### src/rtl/harvard_pkg.sv
// harvard_pkg: shared widths, instruction field slices, HALT opcode and fetch state encoding
package harvard_pkg;
  localparam int OPCODE_W  = 5;
  localparam int OPERAND_W = 16;
  localparam int INSTR_W   = 22;
  localparam int OPC_MSB   = 21;
  localparam int OPC_LSB   = 17;
  localparam int AM_BIT    = 16;
  localparam int OPR_MSB   = 15;
  localparam int OPR_LSB   = 0;
  localparam logic [OPCODE_W-1:0] HALT_OPCODE = 5'b11111;
  typedef enum logic [2:0] {IDLE, REQ, WAIT, HOLD, DRAIN, HALTED} fetch_state_t;
endpackage

### src/rtl/fetch_hold_buffer.sv
// fetch_hold_buffer: one-entry word+pc buffer; ports clk/rst_n, load/unload/clear, data_in/pc_in -> full/data_out/pc_out
module fetch_hold_buffer
  import harvard_pkg::*;
#(
  parameter int PC_WIDTH = 8
) (
  input  logic                clk,
  input  logic                rst_n,
  input  logic                load,
  input  logic                unload,
  input  logic                clear,
  input  logic [INSTR_W-1:0]  data_in,
  input  logic [PC_WIDTH-1:0] pc_in,
  output logic                full,
  output logic [INSTR_W-1:0]  data_out,
  output logic [PC_WIDTH-1:0] pc_out
);
  logic full_q, full_d;
  logic [INSTR_W-1:0] data_q, data_d;
  logic [PC_WIDTH-1:0] pc_q, pc_d;
  always_comb begin
    full_d = clear ? 1'b0 : load ? 1'b1 : unload ? 1'b0 : full_q;
    data_d = load ? data_in : data_q;
    pc_d   = load ? pc_in : pc_q;
  end
  always_ff @(posedge clk) begin
    if (!rst_n) begin
      full_q <= 1'b0;
      data_q <= '0;
      pc_q   <= '0;
    end else begin
      full_q <= full_d;
      data_q <= data_d;
      pc_q   <= pc_d;
    end
  end
  assign full     = full_q;
  assign data_out = data_q;
  assign pc_out   = pc_q;
endmodule

### src/rtl/instruction_fetch.sv
// instruction_fetch: PC + imem req/valid fetch FSM feeding the decoder, with stall, branch redirect and HALT
// Ports: ClockInput/ResetInput (sync, active-low); Imem{Req,Addr}Output, Imem{Data,Valid}Input;
// StallInput, BranchTakenInput/BranchTargetInput; decoder fields, FetchValidOutput, PcOutput, HaltedOutput.
module instruction_fetch #(
  parameter int                             PC_WIDTH    = 8,
  parameter logic [PC_WIDTH-1:0]            RESET_PC    = '0,
  parameter logic [harvard_pkg::OPCODE_W-1:0] HALT_OPCODE = harvard_pkg::HALT_OPCODE
) (
  input  logic                              ClockInput,
  input  logic                              ResetInput,
  output logic                              ImemReqOutput,
  output logic [PC_WIDTH-1:0]               ImemAddrOutput,
  input  logic [harvard_pkg::INSTR_W-1:0]   ImemDataInput,
  input  logic                              ImemValidInput,
  input  logic                              StallInput,
  input  logic                              BranchTakenInput,
  input  logic [PC_WIDTH-1:0]               BranchTargetInput,
  output logic [harvard_pkg::OPCODE_W-1:0]  OpecodeOutput,
  output logic                              AddressingModeOutput,
  output logic [harvard_pkg::OPERAND_W-1:0] OperandOutput,
  output logic                              FetchValidOutput,
  output logic [PC_WIDTH-1:0]               PcOutput,
  output logic                              HaltedOutput
);
  import harvard_pkg::*;
  fetch_state_t state_q, state_d;
  logic [PC_WIDTH-1:0] pc_q, pc_d, out_pc_q, out_pc_d, word_pc, buf_pc;
  logic [OPCODE_W-1:0] opc_q, opc_d;
  logic [OPERAND_W-1:0] opr_q, opr_d;
  logic [INSTR_W-1:0] word, buf_data;
  logic am_q, am_d, fv_q, fv_d;
  logic consumed, slot_free, branch, load_out, buf_load, buf_unload, buf_clear, buf_full;
  assign consumed  = fv_q & ~StallInput;
  assign slot_free = ~fv_q | consumed;
  assign branch    = BranchTakenInput & (state_q != IDLE);
  always_comb begin
    state_d    = state_q;
    pc_d       = pc_q;
    fv_d       = consumed ? 1'b0 : fv_q;
    load_out   = 1'b0;
    buf_load   = 1'b0;
    buf_unload = 1'b0;
    buf_clear  = 1'b0;
    word       = ImemDataInput;
    word_pc    = pc_q;
    if (branch) begin
      pc_d      = BranchTargetInput;
      fv_d      = 1'b0;
      buf_clear = 1'b1;
      // a read still in flight must be drained before the next request
      state_d   = ((state_q == WAIT || state_q == DRAIN) && !ImemValidInput) ? DRAIN : REQ;
    end else begin
      case (state_q)
        IDLE:  state_d = REQ;
        REQ:   state_d = WAIT;
        WAIT:  if (ImemValidInput) begin
                 load_out = slot_free;
                 buf_load = ~slot_free;
                 state_d  = slot_free ? state_q : HOLD;
               end
        HOLD:  if (buf_full && slot_free) begin
                 load_out   = 1'b1;
                 buf_unload = 1'b1;
                 word       = buf_data;
                 word_pc    = buf_pc;
               end
        DRAIN: state_d = ImemValidInput ? REQ : DRAIN;
        default: state_d = state_q;
      endcase
      if (load_out) begin
        fv_d    = 1'b1;
        pc_d    = pc_q + 1'b1;
        state_d = (word[OPC_MSB:OPC_LSB] == HALT_OPCODE) ? HALTED : REQ;
      end
    end
    opc_d    = load_out ? word[OPC_MSB:OPC_LSB] : opc_q;
    am_d     = load_out ? word[AM_BIT] : am_q;
    opr_d    = load_out ? word[OPR_MSB:OPR_LSB] : opr_q;
    out_pc_d = load_out ? word_pc : out_pc_q;
  end
  always_ff @(posedge ClockInput) begin
    if (!ResetInput) begin
      state_q  <= IDLE;
      pc_q     <= RESET_PC;
      fv_q     <= 1'b0;
      opc_q    <= '0;
      am_q     <= 1'b0;
      opr_q    <= '0;
      out_pc_q <= '0;
    end else begin
      state_q  <= state_d;
      pc_q     <= pc_d;
      fv_q     <= fv_d;
      opc_q    <= opc_d;
      am_q     <= am_d;
      opr_q    <= opr_d;
      out_pc_q <= out_pc_d;
    end
  end
  fetch_hold_buffer #(.PC_WIDTH(PC_WIDTH)) u_buf (
    .clk(ClockInput),
    .rst_n(ResetInput),
    .load(buf_load),
    .unload(buf_unload),
    .clear(buf_clear),
    .data_in(ImemDataInput),
    .pc_in(pc_q),
    .full(buf_full),
    .data_out(buf_data),
    .pc_out(buf_pc)
  );
  assign ImemReqOutput        = state_q == REQ;
  assign ImemAddrOutput       = ImemReqOutput ? pc_q : '0;
  assign HaltedOutput         = state_q == HALTED;
  assign OpecodeOutput        = opc_q;
  assign AddressingModeOutput = am_q;
  assign OperandOutput        = opr_q;
  assign FetchValidOutput     = fv_q;
  assign PcOutput             = out_pc_q;
endmodule

### config.mk
export PLATFORM = asap7
export DESIGN_NAME = instruction_fetch
export DESIGN_NICKNAME = d
export VERILOG_FILES = /design/src/rtl/harvard_pkg.sv /design/src/rtl/fetch_hold_buffer.sv /design/src/rtl/instruction_fetch.sv
export SDC_FILE = /design/constraint.sdc
export NUM_CORES = 1
export LEC_CHECK = 0
export ABC_AREA = 0
export ABC_CLOCK_PERIOD_IN_PS = 248
export BUFFER_PORTS_ARGS = -buffer_cell BUFx2_ASAP7_75t_R
export CORE_MARGIN = 1
export CORE_UTILIZATION = 31
export CORNER = BC
export CTS_BUF_LIST = BUFx8_ASAP7_75t_R
export DETAILED_ROUTE_END_ITERATION = 6
export SKIP_LAST_GASP = 1
export SLEW_MARGIN = 20
export SYNTH_ARGS = -nofsm -noshare
export SYNTH_HDL_FRONTEND = slang
export SYNTH_SLANG_ARGS = --single-unit
### constraint.sdc
# times in ps, capacitances in fF
create_clock -name ClockInput -period 248 [get_ports ClockInput]
set_input_delay 49.6 -clock ClockInput [delete_from_list [all_inputs] [get_ports ClockInput]]
set_output_delay 49.6 -clock ClockInput [all_outputs]
set_load 5 [all_outputs]
==> results of run 1 <==
-- critical path, cell delays in order, from the launching register on --
cell      delay [ps]
DFFHQNx2          57
NAND2x2           20
NOR2x2            19
AND2x2            20
BUFx2             19
-- cell type report --
cell class	count	area, sq um	share of cell area
clock buffers	11	1.92	0.0309
clock inverters	5	0.350	0.00561
inverters	69	3.03	0.0487
multi-input cells	239	26.2	0.421
flip-flops and latches	73	21.3	0.342
well taps	96	2.80	0.0449
repair buffers	87	6.69	0.107
-- final timing paths --
check                                          start                end  depth (start not counted)
worst min-delay path            BranchTargetInput[5]            pc_q[5]                          3
worst max register to register            state_q[1]   OperandOutput[5]                          6
worst min register to register           PcOutput[0]        PcOutput[0]                          1
worst max-delay path                      state_q[1]  ImemAddrOutput[6]                          4
-- layer usage --
metal  track usage  part of all wire  up-vias
M7               0                 0        -
M6               0                 0        0
M5          0.0274             0.050        0
M4          0.0248             0.087       50
M3           0.105              0.43      190
M2           0.146              0.44     2004
M1               -                 -     1532
-- layout by cell type (no fill, tap or decap), types with 3 or more instances in the layout --
| cell type | instances |
|---|---|
| INVx1 | 68 |
| INVx2 | 4 |
| AND3x1 | 11 |
| AND4x1 | 6 |
| OA211x2 | 36 |
| BUFx6f | 3 |
| NAND2x1 | 64 |
| AO221x1 | 29 |
| BUFx8 | 11 |
| AOI21x1 | 29 |
| NOR2x1 | 6 |
| AND2x2 | 12 |
| XNOR2x2 | 7 |
| BUFx3 | 9 |
| DFFHQNx1 | 71 |
| OR4x1 | 4 |
| BUFx2 | 75 |
| OA21x2 | 9 |
| AO21x1 | 8 |
-- kinds of logic after synthesis --
logic type,after synthesis,share of synthesized area
buf+inv,102,0.113
simple gates,113,0.190
xor+xnor,8,0.0240
compound gates,118,0.275
flops,73,0.398
-- power groups by stage --
stage                     sequential (mW)  combinational, mW  clock [mW]
final                               0.471              0.119       0.380
after global routing                0.472              0.126       0.401
after CTS                           0.471              0.120       0.387
after detailed placement            0.485              0.119           0
after global placement              0.485              0.118           0
after floorplan                     0.481             0.0967           0
-- registers in the layout (all words and copies together), names as in the netlist --
| name | count |
|---|---|
| AddressingModeOutput | 1 |
| FetchValidOutput | 1 |
| OpecodeOutput | 5 |
| OperandOutput | 16 |
| PcOutput | 8 |
| pc_q | 8 |
| state_q | 3 |
| u_buf.data_out | 22 |
| u_buf.full | 1 |
| u_buf.pc_out | 8 |
==> flow_summary.yaml, run 1 <==
clock_network:
  cts_root_buffer: "BUFx8"
  h-tree-depth: 3
  cts_resized: 0
  cts_hold_buffers: 0
  clk_pin_slew_ps: 14
  ctsLongestPathBuffers: 2
  cts_setup_buffers: 0
  cts_tree: "done"
  insertion_delay_ps: 42
  cts_sinks: 73
  cts_buffers: 9
layout:
  fin_nets: 514
  final_area_sq_um: 62.3
  area_delta_synth_final_pct: 16.6
  final_cell_count_no_fill: 580
  n_fill_cell: 865
  drive_gt1_frac: 0.372
  fin_util: 0.368
  antenna_cells: 0
die:
  ios: 76
  dieArea_sq_um: 229
  fp.dieW_microns: 15.1
  start_util: 0.316
  die_h_microns: 15.1
  rows: 48
  core-area_sq_um: 169
placed_design:
  place_hpwl_microns: 786
  io_buffers: 75
  pre_cts_ws_ps: 34.7
  dpl_cell_area_sq_um: 60.0
  place_congestion: 0.538
  dpl.cell_count: 564
global_routing:
  grt_overflow: 0
  grt_pass1_vias: 3548
  grt_use_total: 0.0615
  grt_pass1_wl_mm: 1.78
  grt_max_degree: 43
sta:
  max_clock_freq_ghz: 4.37
  worst_pin_slew_ps: 110
  whs_ps: 22.6
  min_period_over_period: 0.923
  finalSetupTns_ps: 0
  rsz0062_at_grt: "false"
  setup_violations: 0
  relSlewSlack: 0.655
  fin_worst_skew_ps: 3.33
  final_hold_viol_count: 0
  final.min_clock_period_ps: 229
  setup_ws_ps: 19.1
  slew_viol_final: 0
route:
  drt_wl_total_mm: 1.13
  drc: 0
  drt-initial-drc-count: 58
  drt-pass1-iter-count: 4
  viasPerCell: 6.51
  m3_length_microns: 479
  ant_nets: 0
  wire_per_inst_microns: 1.94
  vias: 3776
  drt-m2-wl_microns: 490
  dr_wl_m4_microns: 98
yosys:
  yosysTopAreaCellShare: 0.398
  ys_warn_count: 1
  ys.flop_type: "DFFHQNx1"
  synth.avg_cell_area_sq_um: 0.129
  seq_area_frac_synth: 0.398
  ys_top_cells_by_count: "73 x DFFHQNx1, 68 x INVx1, 64 x NAND2x1, 36 x OA211x2"
  ys_types: 28
  netlist_area_sq_um: 53.5
  synth_fp_nets: 449
  syn_inst: 414
  synthTopCellsByArea: "DFFHQNx1 40%, NAND2x1 10%, AO221x1 7.9%"
  ys_ff_latch: 73
  yosysMostFrequentCell: "DFFHQNx1"
  async_flop_share: 0
  synth_area_leader_cell: "DFFHQNx1"
pwr:
  power.internal_mw: 0.719
  peakVddDrop_mv: 3.63
  switching_share: 0.259
  switchingPower_mw: 0.252
  pwr-share-comb: 0.123
  power.density_nw_per_um2: 15600
  clock_power_share: 0.392
  finalPower_mw: 0.971
  pwr-share-seq: 0.485
  p_leak_nw: 38.5
worst_setup_path:
  crit_path_end_kind: "primary output"
  worstPathArrival_ps: 179
  r2r_setup_slack_ps: 22
  path_max_fanout: 11
  setup.worst_path.start_class: "register"
  worstPathRequired_ps: 198
  crit_type: "reg -> out"
min_path:
  hp-class: "in -> reg"
outcome:
  status: "finished, final reports clean"
job:
  max-cap-violations: 0
(Power assumes the default switching activity.)
==> inputs of run 2 (changes only) <==
Settings changed: ABC_CLOCK_PERIOD_IN_PS 248 to 230.
Clock period 248 ps to 230 ps, I/O delays scaled along.
==> run 2 against run 1 <==
  * Flip-flop and latch count unchanged
  * Sequential power increased by 8.1%
  * First-iteration DRC count rose by 29%
  * Total power is 5.8% higher
  * Clock power is 3% higher
  * Register-to-register slack worse by 7 ps
  * Setup slack got worse by 9.7 ps
  * Routed wire length fell by 1.3%
  * Cell count stayed put
  * Utilization barely moved
  * Critical path depth did not move
  * Critical path type unchanged
  * Largest power group unchanged
==> flow_summary.yaml, run 2 (synthesized netlist as in run 1, its figures left out) <==
outcome:
  status: "finished, final reports clean"
min_path:
  hold_end: "pc_q[5]"
  worst_hold_path.num_cells: 3
  hold_start: "BranchTargetInput[5]"
  hp-class: "in -> reg"
layout:
  multi_input_area_sq_um: 26.2
  mostFrequentLayoutCell: "BUFx2"
  mostFrequentLayoutCells: "75 x BUFx2, 71 x DFFHQNx1, 68 x INVx1"
  final_cell_count_no_fill: 580
  largest_register_ffs: 22
  n_fill_cell: 857
  drive_gt1_frac: 0.372
  fin_util: 0.368
  antenna_cells: 0
  area_delta_synth_final_pct: 16.7
  fin_nets: 514
  seq_area_sq_um: 21.3
sta:
  setup_ws_ps: 9.41
  rsz0062_at_grt: "false"
  final.min_clock_period_ps: 221
  slew_viol_final: 0
  worst_pin_slew_ps: 72.4
  finalSetupTns_ps: 0
  setup_violations: 0
  max_clock_freq_ghz: 4.53
  min_period_over_period: 0.959
  final_hold_viol_count: 0
  fin_worst_skew_ps: 3.66
  relSlewSlack: 0.774
route:
  drc: 0
  ant_nets: 0
  drt_wl_total_mm: 1.11
  vias: 3856
  viasPerCell: 6.65
  wire_per_inst_microns: 1.91
  drt-initial-drc-count: 75
  drt-pass1-iter-count: 3
worst_setup_path:
  timing.rr.start: "state_q[2]"
  crit_cells: 4
  critPathMaxStageDelay_ps: 50
  r2r_setup_slack_ps: 16
  setup.worst_path.start_class: "register"
  cp_slowest_cell: "DFFHQNx2"
  worstPathRequired_ps: 184
  r2r_cells: 6
  cp_top_family: "simple AND/OR/NAND/NOR gates"
  crit_path_end_kind: "primary output"
  path_max_fanout: 11
  crit_type: "reg -> out"
  crit_chain: "NAND2x2 -> NOR2x2 -> AND2x2 -> BUFx2"
  r2r_end: "u_buf.pc_out[3]"
  worst-path-buf-inv: 1
  worstPathArrival_ps: 175
placed_design:
  dpl.cell_count: 564
  place_hpwl_microns: 795
  place_congestion: 0.544
  io_buffers: 75
  pre_cts_ws_ps: 18.6
pwr:
  pwr-share-seq: 0.495
  p_leak_nw: 38.7
  switchingPower_mw: 0.269
  finalPower_mw: 1.03
  power.internal_mw: 0.758
  peakVddDrop_mv: 3.77
  clock_power_share: 0.380
  power.density_nw_per_um2: 16500
  pwr-share-comb: 0.125
  switching_share: 0.262
clock_network:
  insertion_delay_ps: 42
  cts_buffers: 9
  clk_pin_slew_ps: 13
  cts_tree: "done"
  cts_sinks: 73
  cts_hold_buffers: 0
  ctsLongestPathBuffers: 2
  h-tree-depth: 3
  cts_setup_buffers: 0
  cts_root_buffer: "BUFx8"
global_routing:
  use_m3: 0.106
  grt_max_degree: 42
  grt_pass1_wl_mm: 1.75
  grt_overflow: 0
  grt_use_m2: 0.140
  grt_use_total: 0.0605
  top_usage_layer: "M2"
  m4_usage: 0.0256
  grt_pass1_vias: 3571
job:
  max-cap-violations: 0
die:
  die_h_microns: 15.1
  start_util: 0.316
  ios: 76
  fp.dieW_microns: 15.1
  dieArea_sq_um: 229
  core-area_sq_um: 169
  rows: 48
-- run 2: cell type report --
| type | count | share of cell area |
|---|---|---|
| multi-input cells | 239 | 0.420 |
| flip-flops and latches | 73 | 0.342 |
| repair buffers | 87 | 0.110 |
| inverters | 69 | 0.0486 |
| well taps | 96 | 0.0449 |
| clock buffers | 10 | 0.0281 |
| clock inverters | 6 | 0.00631 |
-- run 2: worst max path at each step --
stage / start / to / slack, ps
floorplan: state_q[2] / u_buf.data_out[17] / 28
global placement: state_q[0] / OperandOutput[13] / 20
detailed placement: state_q[2] / u_buf.pc_out[4] / 19
CTS: state_q[2] / ImemAddrOutput[7] / 8
global route: state_q[2] / ImemAddrOutput[7] / 0.9
finish: state_q[2] / ImemAddrOutput[7] / 9
-- run 2: metrics by stage --
step           area, sq um  hold slack [ps]
6_report              62.4             18.7
5_1_grt               62.4             17.4
4_1_cts               62.4             18.6
3_5_place_dp          60.1             42.5
3_3_place_gp          60.1             42.0
2_1_floorplan         53.5             38.9
-- run 2: power by group through the flow --
stage	Sequential (mW)	Combinational [mW]	Clock [mW]
2_1_floorplan	0.518	0.104	0
3_3_place_gp	0.523	0.128	0
3_5_place_dp	0.523	0.129	0
4_1_cts	0.509	0.129	0.397
5_1_grt	0.509	0.135	0.413
6_report	0.509	0.128	0.390
-- run 2: worst reg2reg max path, stage by stage, from the launching register on --
cell and delay (ps):
DFFHQNx2 49, INVx1 22, OR4x1 30, OR3x2 27, BUFx6f 21, NAND2x1 35
OA211x2 21
-- run 2: metal layers --
layer  part of all wire  vias up  routed length [microns]
M6                    0        0                        0
M4                0.080       52                       89
M1                    -     1532                        -
M2                 0.43     2082                      478
M5                0.050        0                       56
M3                 0.44      190                      486
M7                    0        -                        0
-- run 2: what timing repair did --
item	in CTS	in global routing
cloned	0	0
resized for setup	2	1
endpoints found under the setup margin	8	5
==> inputs of run 3 (changes only) <==
Settings changed: CORE_UTILIZATION 31 to 55, PLACE_DENSITY from default to 0.8.
==> run 3 against run 2 <==
  * Hold slack better by 2.0 ps
  * Largest power group unchanged
  * Total power up 4.4%
  * Critical path depth unchanged
  * Via count down 0.36%
  * Utilization up 29 points
  * Sequential power about the same
  * Critical path type unchanged
  * Fmax down 0.42%
==> flow_summary.yaml, run 3 (synthesized netlist as in run 1, its figures left out) <==
die:
  core-area_sq_um: 95.5
  ios: 76
  rows: 36
  dieArea_sq_um: 141
  start_util: 0.560
  fp.dieW_microns: 11.9
  die_h_microns: 11.9
route:
  m3_length_microns: 451
  drc: 0
  drt-pass1-iter-count: 3
  drt_wl_total_microns: 993
  drt-initial-drc-count: 152
  vias: 3842
  viasPerCell: 6.82
  top_layer_used: "M5"
  dr_wl_m4_microns: 101
  drt-m2-wl_microns: 384
  wire_per_inst_microns: 1.76
  ant_nets: 0
placed_design:
  io_buffers: 75
  place_hpwl_microns: 723
  place_congestion: 0.526
worst_setup_path:
  path_max_fanout: 11
  crit_path_end_kind: "primary output"
  worstPathArrival_ps: 176
  crit_type: "reg -> out"
  setup.worst_path.start_class: "register"
  worstPathRequired_ps: 184
  r2r_cells: 6
global_routing:
  grt_pass1_wl_mm: 1.64
  grt_pass1_vias: 3716
  grt_use_total: 0.0905
  grt_overflow: 0
  grt_max_degree: 43
layout:
  fin_nets: 521
  area_delta_synth_final_pct: 17.0
  drive_gt1_frac: 0.379
  mostFrequentLayoutCell: "BUFx2"
  mostFrequentLayoutCells: "75 x BUFx2, 71 x DFFHQNx1, 69 x INVx1"
  antenna_cells: 0
  largest_register_ffs: 22
sta:
  fin_worst_skew_ps: 2.77
  slew_viol_final: 0
  final.min_clock_period_ps: 222
  rsz0062_at_grt: "false"
  whs_ps: 20.7
  final_hold_viol_count: 0
  worst_pin_slew_ps: 99.8
  finalSetupTns_ps: 0
  min_period_over_period: 0.963
  relSlewSlack: 0.688
  max_clock_freq_ghz: 4.51
  setup_violations: 0
pwr:
  peakVddDrop_mv: 5.72
  power.density_nw_per_um2: 17100
  p_leak_nw: 39.9
min_path:
  worst_hold_path.num_cells: 3
  hp-class: "in -> reg"
clock_network:
  cts_tree: "done"
  h-tree-depth: 3
  cts_root_buffer: "BUFx8"
  insertion_delay_ps: 41
  cts_buffers: 9
  ctsLongestPathBuffers: 2
  clk_pin_slew_ps: 12
  cts_sinks: 73
  cts_hold_buffers: 0
job:
  max-cap-violations: 0
outcome:
  status: "finished, final reports clean"
-- run 3: cell count changes in the layout (fill, tap and decap cells not counted) --
cell / delta
BUFx8: +3
BUFx3: +7
INVx1: +1
INVx3: -3
INVx2: -1
-- run 3: through the flow --
stage / instances / total power [mW] / area [sq um] / setup WS, ps / utilization
6_report: 563 / 1.07 / 62.6 / 8.49 / 0.655
5_1_grt: 563 / 1.09 / 62.6 / 3.31 / 0.655
4_1_cts: 560 / 1.07 / 62.3 / 0.861 / 0.652
3_5_place_dp: 544 / 0.651 / 59.8 / 17.6 / 0.626
3_3_place_gp: 544 / 0.650 / 59.8 / 20.5 / 0.626
2_1_floorplan: 414 / 0.623 / 53.5 / 28.3 / -
-- run 3: final timing paths --
check,from,slack (ps),endpoint
max reg2reg,state_q[1],20,u_buf.data_out[6]
min reg2reg,PcOutput[0],42,PcOutput[0]
min,BranchTargetInput[5],21,pc_q[5]
max,state_q[1],8,ImemAddrOutput[5]
-- run 3: area by class of cell --
class                      instances  area, sq um
inverter                          69         3.03
tap                               72         2.10
timing repair buffer              94         7.48
clock buffer                      13         2.27
sequential                        73         21.3
clock inverter                     3        0.160
multi-input combinational        239         26.2
fill                             523         33.0
-- run 3: worst max-delay path, cell delays in order, from the launching register on --
cell and delay (ps):
DFFHQNx2 54, NAND2x2 19, NOR2x2 19, AND2x2 21, BUFx2 19
-- run 3: repair_timing --
item                       4_1_cts  5_1_grt
gates resized for setup          2        1
setup buffers                    0        3
setup endpoints to repair        8        8
-- run 3: power breakdown --
part / switching [mW] / total, mW / leakage (nW) / internal, mW
combinational: 0.0719 / 0.131 / 25.7 / 0.0588
sequential: 0.0137 / 0.509 / 12.1 / 0.496
clock: 0.174 / 0.432 / 2.06 / 0.258
-- run 3: routing by layer --
layer  track usage  vias up
M7               0        -
M6               0        0
M5          0.0346        0
M4          0.0398       56
M3           0.170      225
M2           0.202     2015
M1               -     1546
